==> config.mk <==
export PLATFORM = asap7
export DESIGN_NAME = alu_multicycle
export DESIGN_NICKNAME = d
export VERILOG_FILES = /design/src/rtl/alu_multicycle.sv
export SDC_FILE = /design/constraint.sdc
export NUM_CORES = 1
export LEC_CHECK = 0
export BUFFER_PORTS_ARGS = -buffer_cell BUFx3_ASAP7_75t_R
export CORE_MARGIN = 1.2
export CORE_UTILIZATION = 50
export CORNER = BC
export CTS_BUF_LIST = BUFx8_ASAP7_75t_R
export CTS_CLUSTER_SIZE = 14
export DETAILED_ROUTE_END_ITERATION = 8
export PLACE_DENSITY = 0.73
export SETUP_SLACK_MARGIN = 10.0
export SLEW_MARGIN = 10
export SYNTH_ARGS = -nofsm -noshare
export SYNTH_HDL_FRONTEND = slang
export SYNTH_SLANG_ARGS = --single-unit
==> constraint.sdc <==
# times in ps, capacitances in fF
create_clock -name clk -period 395 [get_ports clk]
set_clock_uncertainty 15 [all_clocks]
set_input_delay 79 -clock clk [delete_from_list [all_inputs] [get_ports clk]]
set_output_delay 79 -clock clk [all_outputs]
set_load 2 [all_outputs]
==> src/rtl/alu_multicycle.sv <==
// alu_multicycle: EX-stage ALU with single-cycle logic/arith ops and iterative
// signed/unsigned multiply/divide writing a HI/LO register pair.
// Optional macro ALU_MC_OVF_EN adds the registered signed-overflow output ovf.
// Ports:
//   clk, rst_n           clock, asynchronous active-low reset
//   in_valid / in_ready  request handshake (ready only in IDLE)
//   Control              4-bit opcode
//   in1, in2             operands (A/dividend/multiplicand, B/divisor/multiplier)
//   out_valid            one-cycle pulse when Result/Hi/Lo update
//   Result, Hi, Lo       registered result, product high/remainder, product low/quotient
//   ovf                  (ALU_MC_OVF_EN only) signed overflow, valid with out_valid
module alu_multicycle #(
  parameter int unsigned WIDTH = 32
) (
  input  logic             clk,
  input  logic             rst_n,
  input  logic             in_valid,
  output logic             in_ready,
  input  logic [3:0]       Control,
  input  logic [WIDTH-1:0] in1,
  input  logic [WIDTH-1:0] in2,
  output logic             out_valid,
  output logic [WIDTH-1:0] Result,
  output logic [WIDTH-1:0] Hi,
  output logic [WIDTH-1:0] Lo
`ifdef ALU_MC_OVF_EN
  ,
  output logic             ovf
`endif
);

  localparam int unsigned CNT_W = $clog2(WIDTH) + 1;

  localparam logic [1:0] S_IDLE = 2'd0;
  localparam logic [1:0] S_MUL  = 2'd1;
  localparam logic [1:0] S_DIV  = 2'd2;
  localparam logic [1:0] S_FIX  = 2'd3;

  localparam logic [3:0] OP_AND  = 4'b0000;
  localparam logic [3:0] OP_OR   = 4'b0001;
  localparam logic [3:0] OP_ADD  = 4'b0010;
  localparam logic [3:0] OP_SLT  = 4'b0011;
  localparam logic [3:0] OP_SUB  = 4'b0110;
  localparam logic [3:0] OP_SLTU = 4'b0111;

  logic [1:0]       r_state, w_state_nxt;
  logic [CNT_W-1:0] r_cnt;
  logic [WIDTH-1:0] r_opb, r_hi, r_lo;
  logic [WIDTH-1:0] r_res, r_hi_o, r_lo_o;
  logic             r_valid, r_is_mul, r_neg_q, r_neg_r;

  logic             w_accept, w_is_mul, w_is_div, w_signed, w_last, w_ge;
  logic [WIDTH-1:0] w_abs1, w_abs2, w_sum, w_diff, w_sc_res, w_rsub;
  logic [WIDTH-1:0] w_q_f, w_r_f, w_fix_hi, w_fix_lo;
  logic [WIDTH:0]   w_madd, w_rsh;
  logic [2*WIDTH-1:0] w_prod_f;

  assign w_accept = in_valid && (r_state == S_IDLE);
  assign w_is_mul = (Control[3:1] == 3'b100);
  assign w_is_div = (Control[3:1] == 3'b101);
  assign w_signed = ~Control[0];
  assign w_last   = (r_cnt == CNT_W'(1));

  // Magnitudes for the iterative datapath; abs(MIN) wraps to the unsigned value 2^(WIDTH-1).
  assign w_abs1 = (w_signed && in1[WIDTH-1]) ? -in1 : in1;
  assign w_abs2 = (w_signed && in2[WIDTH-1]) ? -in2 : in2;

  assign w_sum  = in1 + in2;
  assign w_diff = in1 - in2;

  // Single-cycle result
  always_comb begin
    w_sc_res = '0;
    case (Control)
      OP_ADD:  w_sc_res = w_sum;
      OP_SUB:  w_sc_res = w_diff;
      OP_AND:  w_sc_res = in1 & in2;
      OP_OR:   w_sc_res = in1 | in2;
      OP_SLTU: w_sc_res = WIDTH'(in1 < in2);
      OP_SLT:  w_sc_res = WIDTH'($signed(in1) < $signed(in2));
      default: w_sc_res = '0;
    endcase
  end

  // Shift-add step: {r_hi,r_lo} holds partial product and remaining multiplier bits.
  assign w_madd = {1'b0, r_hi} + (r_lo[0] ? {1'b0, r_opb} : '0);

  // Restoring divide step: r_hi is the partial remainder, r_lo shifts dividend out / quotient in.
  assign w_rsh  = {r_hi, r_lo[WIDTH-1]};
  assign w_ge   = (w_rsh >= {1'b0, r_opb});
  assign w_rsub = WIDTH'(w_rsh - {1'b0, r_opb});

  // Sign fix-up
  assign w_prod_f = r_neg_q ? -{r_hi, r_lo} : {r_hi, r_lo};
  assign w_q_f    = r_neg_q ? -r_lo : r_lo;
  assign w_r_f    = r_neg_r ? -r_hi : r_hi;
  assign w_fix_hi = r_is_mul ? w_prod_f[2*WIDTH-1:WIDTH] : w_r_f;
  assign w_fix_lo = r_is_mul ? w_prod_f[WIDTH-1:0]       : w_q_f;

`ifdef ALU_MC_OVF_EN
  logic r_ovf, r_mult_s, w_sc_ovf;

  always_comb begin
    w_sc_ovf = 1'b0;
    case (Control)
      OP_ADD:  w_sc_ovf = (in1[WIDTH-1] == in2[WIDTH-1]) && (w_sum[WIDTH-1]  != in1[WIDTH-1]);
      OP_SUB:  w_sc_ovf = (in1[WIDTH-1] != in2[WIDTH-1]) && (w_diff[WIDTH-1] != in1[WIDTH-1]);
      default: w_sc_ovf = 1'b0;
    endcase
  end

  assign ovf = r_ovf;
`endif

  // State register
  always_ff @(posedge clk or negedge rst_n) begin
    if (!rst_n) r_state <= S_IDLE;
    else        r_state <= w_state_nxt;
  end

  // Next-state logic
  always_comb begin
    w_state_nxt = r_state;
    case (r_state)
      S_IDLE: begin
        if (w_accept && w_is_mul)      w_state_nxt = S_MUL;
        else if (w_accept && w_is_div) w_state_nxt = S_DIV;
      end
      S_MUL, S_DIV: if (w_last) w_state_nxt = S_FIX;
      S_FIX:   w_state_nxt = S_IDLE;
      default: w_state_nxt = S_IDLE;
    endcase
  end

  // Datapath and output registers
  always_ff @(posedge clk or negedge rst_n) begin
    if (!rst_n) begin
      r_cnt    <= '0;
      r_opb    <= '0;
      r_hi     <= '0;
      r_lo     <= '0;
      r_res    <= '0;
      r_hi_o   <= '0;
      r_lo_o   <= '0;
      r_valid  <= 1'b0;
      r_is_mul <= 1'b0;
      r_neg_q  <= 1'b0;
      r_neg_r  <= 1'b0;
`ifdef ALU_MC_OVF_EN
      r_ovf    <= 1'b0;
      r_mult_s <= 1'b0;
`endif
    end else begin
      r_valid <= 1'b0;
      case (r_state)
        S_IDLE: begin
          if (w_accept) begin
            if (w_is_mul || w_is_div) begin
              r_opb    <= w_is_mul ? w_abs1 : w_abs2;
              r_lo     <= w_is_mul ? w_abs2 : w_abs1;
              r_hi     <= '0;
              r_is_mul <= w_is_mul;
              r_cnt    <= CNT_W'(WIDTH);
              r_neg_q  <= w_signed && (in1[WIDTH-1] ^ in2[WIDTH-1]);
              r_neg_r  <= w_signed && in1[WIDTH-1];
`ifdef ALU_MC_OVF_EN
              r_mult_s <= w_is_mul && w_signed;
`endif
            end else begin
              r_res   <= w_sc_res;
              r_valid <= 1'b1;
`ifdef ALU_MC_OVF_EN
              r_ovf   <= w_sc_ovf;
`endif
            end
          end
        end
        S_MUL: begin
          r_hi  <= w_madd[WIDTH:1];
          r_lo  <= {w_madd[0], r_lo[WIDTH-1:1]};
          r_cnt <= r_cnt - CNT_W'(1);
        end
        S_DIV: begin
          r_hi  <= w_ge ? w_rsub : w_rsh[WIDTH-1:0];
          r_lo  <= {r_lo[WIDTH-2:0], w_ge};
          r_cnt <= r_cnt - CNT_W'(1);
        end
        S_FIX: begin
          r_hi_o  <= w_fix_hi;
          r_lo_o  <= w_fix_lo;
          r_res   <= w_fix_lo;
          r_valid <= 1'b1;
`ifdef ALU_MC_OVF_EN
          r_ovf   <= r_mult_s && (w_fix_hi != {WIDTH{w_fix_lo[WIDTH-1]}});
`endif
        end
        default: ;
      endcase
    end
  end

  assign in_ready  = (r_state == S_IDLE);
  assign out_valid = r_valid;
  assign Result    = r_res;
  assign Hi        = r_hi_o;
  assign Lo        = r_lo_o;

endmodule
==> parameters.txt, run 1 <==
Parameter                              Value

Timing
  Final worst path period share ... 94.9%
  Setup-violating endpoint count in the final report ... 0
  Slew @ Worst Pin ... 202 ps
  Slew Limit Headroom ... 36.8%
  Final critical-path required period ... 375 ps
  RSZ-0062 raised after global routing ... no
  Sum Neg Setup Slack ... 0 ps
  Final Max Slew Viols ... 0
  Maximum achievable frequency ... 2670 MHz
  Number of hold violations in the final report ... 0

Power
  Worst IR drop on VDD ... 11400 µV
  Power per cell area ... 25200 mW/mm²
  Leak ... 263 nW

Worst setup path
  Critical path, cell by cell ... INVx1 -> AND2x2 -> FAx1 -> AND2x2 -> AO221x1 -> AO32x1 -> AO221x1 -> AOI21x1 -> OA31x2 -> XNOR2x2 -> OR3x1 -> AO32x1 -> OA21x2
  Data required time at the worst endpoint ... 441 ps
  Critical path startpoint category ... flop
  Slowest library cell on the worst path ... DFFASRHQNx1
  CP Max Fanout ... 6
  R2R setup slack ... 20 ps
  Kind of critical path ... flop to flop
  Worst reg2reg endpoint ... r_hi[20]
  Count of buffering cells on the critical path with inverters included ... 1
  Slowest cell delay on critical path ... 42 ps
  Depth of the worst register-to-register path ... 13
  Setup crit end kind ... flop
  Crit path arrival time ... 421 ps
  Source of the worst register-to-register timing path ... r_opb[0]
  Cell type group with the largest total delay on the critical path ... compound AO/OA/AOI/OAI gates

Drt
  M3 Wirelength ... 5050 µm
  Total wirelength of the detailed-routed design ... 10800 µm
  Number of routed nets with antenna violations ... 0
  DRC violations left ... 0
  Number of DRC markers after the initial detailed-route iteration ... 814
  Initial DRT Pass Iterations ... 4
  M4 wire len ... 1840 µm
  M2 Wirelength ... 3660 µm
  Detailed-route via count ... 32000
  Via count normalized by instance count ... 8.52
  Routed wire per std cell ... 2.86 µm

Global routing
  GRT Overall Usage ... 13.9%
  Total global routing overflow ... 0
  First-pass GRT wire length ... 15700 µm
  Maximum number of pins on one net before global-route repair ... 61
  Via count of the first global-routing pass ... 27100

Job
  Number of violations of the max-capacitance limit ... 0

Floorplanning
  Number of top-level design ports ... 169
  Die footprint ... 894 µm²
  Initial cell density of the core ... 50.6%
  Die Span Y ... 29.9 µm
  Floorplan Core Area ... 748 µm²
  Die extent in x ... 29.9 µm
  FP Rows ... 101

Final layout
  Fraction of layout instances using a drive strength above 1 ... 44.4%
  Most frequent cells in the layout ... BUFx3, AO21x1, AND2x2
  Cell area after layout ... 417 µm²
  Commonest non-fill, non-tap cell in the layout ... BUFx3
  Number of antenna diodes ... 0
  Final nets ... 3565
  Area overhead of the layout relative to synthesis ... 10.2%

Hold path
  Worst min path class ... input port to asynchronous set/reset pin

Clock tree
  TritonCTS clock tree ... built
  Clock sinks ... 204
  Clock root buffer master ... BUFx8
  Source-to-sink clock delay at the later pin of the worst-skew pair ... 68 ps
  CTS max path bufs ... 3
  Number of buffers created by CTS ... 25
  Clock-pin slew on the worst setup and hold paths ... 12 ps
  Level count of the clock H-tree ... 1

Place
  DPL Wire Length ... 8570 µm
  Area after DPL ... 410 µm²
  Number of port buffers ... 168
  Weighted congestion at the end of routability-driven global placement ... 0.626

Synthesis
  Yosys cell types ... 47
  Post-synthesis cell count ... 3135
  Syn Area/Cell ... 0.121 µm²
  Dominant register cell in the synthesized netlist ... DFFASRHQNx1
  Synthesis-stage register bit count ... 204
  Post-synthesis async set-or-reset flop share ... 100%
  Post-synthesis instance area ... 378 µm²
  Number of warnings reported in the yosys synthesis log ... 1
  Fraction of the yosys area taken by sequential cells ... 20.4%

Outcome
  Run status ... complete, no violations
-- cells in the mapped netlist, types with 35 or more instances --
cell | number | area share (%)
MAJx2 | 74 | 2.6
OA211x2 | 81 | 2.5
AND4x1 | 50 | 1.3
AO221x1 | 76 | 2.9
OR2x2 | 88 | 2.0
AO21x1 | 372 | 8.6
AOI21x1 | 56 | 1.7
OA21x2 | 165 | 4.5
XNOR2x2 | 270 | 11
NOR2x1 | 95 | 2.2
BUFx2 | 262 | 5.0
INVx1 | 254 | 2.9
AO22x1 | 35 | 1.2
XOR2x2 | 52 | 2.2
OR3x1 | 110 | 2.5
NAND2x1 | 131 | 3.0
AND3x1 | 112 | 2.6
AND2x2 | 312 | 7.2
OAI21x1 | 70 | 2.2
DFFASRHQNx1 | 204 | 20
-- registers in the layout, indices dropped and copies added (netlist names) --
name / count
Hi: 32
Lo: 32
Result: 32
r_hi: 32
r_lo: 32
r_opb: 32
r_cnt: 6
r_state: 2
out_valid: 1
r_is_mul: 1
r_neg_q: 1
r_neg_r: 1
-- logic make-up (layout without fill, tap and decap cells) --
| family | after synthesis | count (layout) | synth area share [%] |
|---|---|---|---|
| compound gates | 1020 | 1020 | 31.0 |
| simple gates | 984 | 984 | 23.7 |
| buf+inv | 523 | 693 | 8.18 |
| xor+xnor | 324 | 324 | 13.7 |
| flops | 204 | 204 | 20.4 |
| fa+ha+maj | 79 | 79 | 2.84 |
| other cells | 1 | 204 | 0.0116 |
-- layout make-up --
class	instances	area, µm²
tie	204	8.92
sequential	204	77.3
fill	4072	331
tap	253	7.38
clock buffer	31	5.42
inverter	254	11.1
multi-input combinational	2407	270
clock inverter	15	1.27
timing repair buffer	393	35.3
-- how the worst max path moves through the flow --
stage	from	to	slack [ps]	cells after the start
2_1_floorplan	in2[10]	Result[31]	-11	15
5_1_grt	r_opb[0]	r_hi[19]	13	15
4_1_cts	r_hi[0]	r_hi[19]	23	14
3_5_place_dp	in2[9]	Result[31]	-14	15
6_report	r_opb[0]	r_hi[20]	20	13
3_3_place_gp	in2[9]	Result[31]	-10	15
-- layer usage --
metal / vias up / global-route usage [%] / part of all wire, %
M7: - / 0.112 / 0.065
M6: 4 / 0 / 0.074
M5: 10 / 1.84 / 1.9
M4: 224 / 6.00 / 17
M3: 2644 / 27.2 / 47
M2: 17600 / 32.7 / 34
M1: 11500 / - / -
-- stage by stage --
stage                     power, mW  setup WS [ps]  cells  utilization [%]  hold slack, ps
final                          10.5           20.2   3761             55.7            10.3
after global routing           10.8           12.9   3761             55.7            10.3
after CTS                      10.4           22.8   3760             55.7            13.8
after detailed placement       9.71          -13.8   3714             54.8            23.5
after global placement         9.67          -10.2   3714             54.8            23.1
after floorplan                8.52          -10.7   3338                -            21.9
-- power by group --
part | switching, mW | internal [mW]
registers | 0.470 | 1.34
clock network | 0.325 | 0.370
logic | 3.76 | 4.22
total | 4.56 | 5.94
-- repair_timing --
action                                  CTS  global route
endpoints found under the setup margin    0             1
hold buffers                              0             0
setup buffers                             0             1
resized for setup                         0             0
No activity file was read; power rests on OpenSTA's default activity.
==> run 2, diff against run 1 <==
--- a/config.mk
+++ b/config.mk
@@ -12,7 +12,8 @@
 export CTS_BUF_LIST = BUFx8_ASAP7_75t_R
 export CTS_CLUSTER_SIZE = 14
 export DETAILED_ROUTE_END_ITERATION = 8
-export PLACE_DENSITY = 0.73
+export GPL_TIMING_DRIVEN = 0
+export PLACE_DENSITY_LB_ADDON = 0.12
 export SETUP_SLACK_MARGIN = 10.0
 export SLEW_MARGIN = 10
 export SYNTH_ARGS = -nofsm -noshare
==> run 2 against run 1 <==
Net effect: sequential cell count did not move; cell count up 0.85%; critical path depth unchanged; clock power rose by 3.7%; via count increased by 4.5%; combinational power is 4.9% higher; worst hold slack worse by 5.6 ps; critical path type unchanged; critical endpoint is now r_hi[14]; largest power group unchanged.
==> parameters.txt, run 2 (synthesized netlist as in run 1, its figures left out) <==
Parameter                              Value

Floorplanning
  Die footprint ... 894 µm² (unchanged)
  Die Span Y ... 29.9 µm (unchanged)
  Die extent in x ... 29.9 µm (unchanged)
  Initial cell density of the core ... 50.6% (unchanged)
  FP Rows ... 101 (unchanged)
  Floorplan Core Area ... 748 µm² (unchanged)
  Number of top-level design ports ... 169 (unchanged)

Worst setup path
  Count of buffering cells on the critical path with inverters included ... 4 (+3)
  Cell count along the critical path ... 13 (unchanged)
  Kind of critical path ... flop to flop
  Data required time at the worst endpoint ... 432 ps (-9 ps)
  Critical path, cell by cell ... BUFx2 -> INVx1 -> AO22x1 -> AO32x1 -> AOI22x1 -> AO21x1 -> AND3x1 -> BUFx2 -> BUFx3 -> AO21x1 -> XNOR2x2 -> AO221x1 -> OA21x2
  CP Max Fanout ... 10 (+4)
  CP startpoint ... r_hi[6]
  Crit path arrival time ... 421 ps (about the same)
  Slowest cell delay on critical path ... 38 ps (-4 ps)
  Cell type group with the largest total delay on the critical path ... compound AO/OA/AOI/OAI gates
  Slowest library cell on the worst path ... DFFASRHQNx1
  Critical path startpoint category ... flop
  Depth of the worst register-to-register path ... 13 (unchanged)
  Source of the worst register-to-register timing path ... r_hi[6]
  Setup crit end kind ... flop

Clock tree
  CTS max path bufs ... 3 (unchanged)
  Quantity of hold-fixing buffers added after cts ... 0 (unchanged)
  Level count of the clock H-tree ... 1 (unchanged)
  Number of buffers created by CTS ... 27 (+8.0%)
  Source-to-sink clock delay at the later pin of the worst-skew pair ... 66 ps (about the same)
  Clock root buffer master ... BUFx8
  TritonCTS clock tree ... built
  Clock sinks ... 204 (unchanged)
  Clock-pin slew on the worst setup and hold paths ... 11 ps (about the same)

Drt
  Routed wire per std cell ... 3.23 µm (+13%)
  M2 Wirelength ... 4270 µm (+17%)
  Number of DRC markers after the initial detailed-route iteration ... 855 (+5.0%)
  Via count normalized by instance count ... 8.83 (+3.6%)
  Number of routed nets with antenna violations ... 0 (unchanged)
  DRC violations left ... 0 (unchanged)
  Total wirelength of the detailed-routed design ... 12300 µm (+14%)
  M3 Wirelength ... 5670 µm (+12%)
  Detailed-route via count ... 33500 (+4.5%)
  Initial DRT Pass Iterations ... 5 (+1)
  M4 wire len ... 2010 µm (+9.1%)

Timing
  Number of hold violations in the final report ... 0 (unchanged)
  Slew Limit Headroom ... 36.4% (-0.44 points)
  Setup slack after layout ... 10.9 ps (-9.24 ps)
  Maximum achievable frequency ... 2600 MHz (-2.4%)
  Final Max Slew Viols ... 0 (unchanged)
  Final critical-path required period ... 384 ps (+9.24 ps)
  Slew @ Worst Pin ... 204 ps (+1.40 ps)
  Final worst path period share ... 97.2% (+2.3 points)
  RSZ-0062 raised after global routing ... yes
  Setup-violating endpoint count in the final report ... 0 (unchanged)

Global routing
  Maximum number of pins on one net before global-route repair ... 83 (+36%)
  Total global routing overflow ... 0 (unchanged)
  First-pass GRT wire length ... 17500 µm (+11%)
  Via count of the first global-routing pass ... 28500 (+4.9%)
  GRT Overall Usage ... 15.7% (+1.8 points)

Final layout
  Fraction of layout instances using a drive strength above 1 ... 45.0% (+0.64 points)
  Cell area after layout ... 416 µm² (about the same)
  Area used by multi-input combinational logic ... 270 µm² (about the same)
  Commonest non-fill, non-tap cell in the layout ... AO21x1
  Area overhead of the layout relative to synthesis ... 10.1% (about the same)
  Final nets ... 3596 (+0.87%)
  Most frequent cells in the layout ... AO21x1, AND2x2, XNOR2x2
  Area used by sequential logic in the layout ... 77.3 µm² (unchanged)
  Number of antenna diodes ... 0 (unchanged)
  Fillcell total ... 4227 (+3.8%)

Place
  Number of port buffers ... 134 (-20%)
  Placement-stage worst setup slack ... -57.4 ps (-43.6 ps)
  DPL Wire Length ... 9910 µm (+16%)
  Area after DPL ... 408 µm² (-0.60%)
  Weighted congestion at the end of routability-driven global placement ... 0.666 (+6.3%)

Power
  Power per cell area ... 25800 mW/mm² (+2.3%)
  Total power ... 10.7 mW (+2.2%)
  Worst IR drop on VDD ... 11000 µV (-3.3%)
  Leak ... 261 nW (-0.66%)

Hold path
  Worst min path class ... input port to asynchronous set/reset pin

Outcome
  Run status ... complete, no violations

Job
  Number of violations of the max-capacitance limit ... 0 (unchanged)
==> run 2: changes by cell type in the layout (fill, tap and decap cells not counted), moves of 2 or more <==
cell	before	now
INVx1	258	255
BUFx3	377	161
BUFx2	0	249
BUFx12f	0	2
BUFx8	31	34
BUFx4f	0	2
INVx2	2	8
BUFx6f	15	5
INVx3	6	4
BUFx16f	0	2
==> run 2: path summary, 6_finish.rpt <==
path                       endpoint  slack (ps)
setup / recovery           r_hi[14]          11
hold / removal               Hi[17]           5
setup reg to reg           r_hi[14]          11
hold reg to reg               Lo[7]          24
max in group asynchronous    Lo[30]         251
min in group clk              Lo[7]          24
==> run 2: metrics by stage <==
stage               setup TNS, ps  hold WS [ps]  cells  utilization [%]
detailed placement           -972          23.8   3727             54.5
finish                          0          4.63   3793             55.7
CTS                             0          2.72   3784             55.5
global route                    0          1.05   3793             55.7
floorplan                   -10.7          21.9   3338                -
global placement             -952          23.2   3725             54.4
==> run 2: layer usage <==
layer	share of wire, %	GRT usage (%)	vias up
M4	16	6.14	313
M3	46	31.0	3109
M7	0.057	0.0996	-
M6	0.11	0.0955	8
M1	-	-	11600
M5	2.3	2.17	15
M2	35	37.3	18500
==> run 2: layout make-up <==
cell class,instances,area share [%]
plain buffers,266,4.87
clock buffers,34,1.43
clock inverters,15,0.214
inverters,254,2.69
multi-input cells,2407,64.9
flip-flops and latches,204,18.6
well taps,253,1.77
tie cells,204,2.14
repair buffers,156,3.41
==> run 2: power by group <==
part | total, mW | leakage, nW | switching, mW | internal, mW
clock network | 0.721 | 5.68 | 0.321 | 0.400
logic | 8.38 | 232 | 4.14 | 4.24
registers | 1.62 | 23.6 | 0.281 | 1.34
==> run 2: repair_timing <==
| action | CTS | global route |
|---|---|---|
| pin swaps | 5 | 12 |
| gates resized for setup | 8 | 12 |
| setup endpoints to repair | 18 | 20 |
| setup buffers | 10 | 10 |
==> run 3, diff against run 2 <==
--- a/config.mk
+++ b/config.mk
@@ -7,7 +7,7 @@
 export LEC_CHECK = 0
 export BUFFER_PORTS_ARGS = -buffer_cell BUFx3_ASAP7_75t_R
 export CORE_MARGIN = 1.2
-export CORE_UTILIZATION = 50
+export CORE_UTILIZATION = 58
 export CORNER = BC
 export CTS_BUF_LIST = BUFx8_ASAP7_75t_R
 export CTS_CLUSTER_SIZE = 14
==> run 3 against run 2 <==
Net effect: fmax barely moved; register-to-register slack improved by 2 ps; final area barely moved; highest routed layer is now M6; global-route usage rose by 1.6 points; sequential cell count stayed put; largest power group unchanged; via count shrank 1.1%; first-iteration DRC count fell by 5.7%; combinational power about the same; clock-buffer cell count fell by 2; power shrank 0.22%; sequential power about the same; worst setup slack about the same.
==> parameters.txt, run 3 (synthesized netlist as in run 1, its figures left out) <==
Parameter                              Value

Final layout
  Cell area after layout ... 416 µm² (about the same)
  Fillcell total ... 3611 (-15%)
  Fraction of layout instances using a drive strength above 1 ... 45.0% (about the same)
  Number of antenna diodes ... 0 (unchanged)
  Final nets ... 3600 (+0.11%)
  Utilization of the core after routing ... 64.3% (+8.7 points)
  Commonest non-fill, non-tap cell in the layout ... AO21x1
  Area overhead of the layout relative to synthesis ... 10.0% (about the same)
  Most frequent cells in the layout ... AO21x1, AND2x2, XNOR2x2

Drt
  Routed wire per std cell ... 3.14 µm (-2.9%)
  Initial DRT Pass Iterations ... 4 (-1)
  Total wirelength of the detailed-routed design ... 11900 µm (-3.3%)
  Detailed-route via count ... 33100 (-1.1%)
  Number of DRC markers after the initial detailed-route iteration ... 806 (-5.7%)
  Via count normalized by instance count ... 8.76 (-0.77%)
  Number of routed nets with antenna violations ... 0 (unchanged)
  DRC violations left ... 0 (unchanged)

Clock tree
  Clock sinks ... 204 (unchanged)
  Clock-pin slew on the worst setup and hold paths ... 11 ps (about the same)
  Clock root buffer master ... BUFx8
  CTS max path bufs ... 3 (unchanged)
  TritonCTS clock tree ... built
  Source-to-sink clock delay at the later pin of the worst-skew pair ... 66 ps (about the same)
  Level count of the clock H-tree ... 1 (unchanged)
  Quantity of hold-fixing buffers added after cts ... 0 (unchanged)
  Number of buffers created by CTS ... 26 (-3.7%)

Place
  Placement-stage worst setup slack ... -57.5 ps (-0.0861 ps)
  DPL Wire Length ... 9610 µm (-3.0%)
  Number of port buffers ... 134 (unchanged)
  Weighted congestion at the end of routability-driven global placement ... 0.672 (+0.98%)
  Area after DPL ... 407 µm² (-0.12%)

Power
  Worst IR drop on VDD ... 8820 µV (-20%)
  Combinational group share of total power ... 78.4% (+0.2 points)
  Power per cell area ... 25700 mW/mm² (-0.16%)
  Total power ... 10.7 mW (-0.22%)
  Flop pwr share ... 15.1% (about the same)
  Leak ... 261 nW (about the same)
  Portion of total power attributed to the clock network ... 6.5% (-0.2 points)
  Sw frac ... 44.1% (-0.16 points)
  Net switching component of the power ... 4.71 mW (-0.57%)
  Internal Power ... 5.99 mW (about the same)

Floorplanning
  Initial cell density of the core ... 58.5% (+7.9 points)
  Number of top-level design ports ... 169 (unchanged)
  Die Span Y ... 27.9 µm (-6.6%)
  Die footprint ... 780 µm² (-13%)
  Die extent in x ... 27.9 µm (-6.6%)
  FP Rows ... 94 (-6.9%)
  Floorplan Core Area ... 647 µm² (-14%)

Global routing
  Total global routing overflow ... 0 (unchanged)
  First-pass GRT wire length ... 17100 µm (-2.2%)
  GRT Overall Usage ... 17.3% (+1.6 points)
  Via count of the first global-routing pass ... 28800 (+0.99%)
  Maximum number of pins on one net before global-route repair ... 83 (unchanged)

Timing
  Number of hold violations in the final report ... 0 (unchanged)
  Sum Neg Setup Slack ... 0 ps (unchanged)
  Setup slack after layout ... 11.0 ps (+0.0185 ps)
  Maximum achievable frequency ... 2600 MHz (about the same)
  Final Max Slew Viols ... 0 (unchanged)
  Setup-violating endpoint count in the final report ... 0 (unchanged)
  Slew Limit Headroom ... 52.7% (+16 points)
  Final worst path period share ... 97.2% (about the same)
  RSZ-0062 raised after global routing ... yes
  Slew @ Worst Pin ... 151 ps (-52.1 ps)
  Final critical-path required period ... 384 ps (-0.0185 ps)

Worst setup path
  Slowest library cell on the worst path ... FAx1
  Crit path arrival time ... 427 ps (+6 ps)
  Setup crit end kind ... flop
  Slowest cell delay on critical path ... 32 ps (-6 ps)
  Data required time at the worst endpoint ... 438 ps (+6 ps)
  Critical path startpoint category ... input port
  Kind of critical path ... input port to flop
  CP Max Fanout ... 10 (unchanged)
  Critical path, cell by cell ... BUFx3 -> BUFx2 -> OA31x2 -> OA31x2 -> AOI211x1 -> OAI21x1 -> AO21x2 -> AO222x2 -> OA21x2 -> OAI22x1 -> FAx1 -> AO221x1 -> AO21x1 -> AO21x1 -> OA211x2
  Depth of the worst register-to-register path ... 15 (+2)

Hold path
  Worst min path class ... input port to asynchronous set/reset pin

Outcome
  Run status ... complete, no violations

Job
  Number of violations of the max-capacitance limit ... 0 (unchanged)
==> run 3: cell count changes in the layout (fill, tap and decap cells not counted), sizes merged <==
cell / change
BUF: +3
==> run 3: repair_timing <==
item	CTS	global route
endpoints found under the setup margin	17	20
setup buffers	9	17
pin swaps	6	13
resized for setup	8	10
==> run 3: through the flow <==
step                hold slack [ps]  instances
floorplan                      21.9       3338
global placement               23.1       3708
detailed placement             23.2       3710
CTS                            4.67       3764
global route                   2.33       3779
finish                         5.97       3779
==> run 3: cell type report <==
class,count,area [µm²],share of cell area [%]
Multi-Input combinational cell,2407,270,64.9
Sequential cell,204,77.3,18.6
Buffer,265,20.3,4.88
Timing Repair Buffer,162,14.8,3.55
Inverter,254,11.2,2.69
Tie cell,204,8.92,2.14
Tap cell,236,6.88,1.65
Clock buffer,32,5.60,1.35
Clock inverter,15,0.889,0.214
==> run 3: power by group through the flow <==
stage / clock, mW / sequential [mW] / combinational, mW
final: 0.692 / 1.62 / 8.39
after global routing: 0.722 / 1.64 / 8.59
after CTS: 0.691 / 1.62 / 8.21
after detailed placement: 0 / 1.64 / 8.14
after global placement: 0 / 1.64 / 8.06
after floorplan: 0 / 1.59 / 6.93
==> run 3: final timing paths <==
| check | slack, ps | endpoint | from |
|---|---|---|---|
| max | 11 | Result[31] | in1[1] |
| max in group asynchronous | 258 | r_opb[7] | rst_n |
| max reg2reg | 13 | r_hi[19] | r_lo[0] |
| min reg2reg | 23 | Lo[7] | Lo[7] |
| min | 6 | Hi[11] | rst_n |
| min in group clk | 23 | Lo[7] | Lo[7] |
==> run 3: metal layers <==
| metal | routed length (µm) | GRT usage [%] | up-vias |
|---|---|---|---|
| M3 | 5460 | 33.8 | 3159 |
| M5 | 343 | 3.04 | 18 |
| M2 | 3810 | 39.3 | 18000 |
| M7 | 0 | 0 | - |
| M4 | 2230 | 8.60 | 332 |
| M1 | - | - | 11600 |
| M6 | 14 | 0 | 0 |
==> run 3: critical path, delay by kind of cell <==
kind                       cells  cell delay (ps)
adders and majority gates      1               32
AOI/OAI and AO/OA             12              269
buffers and inverters          2               40
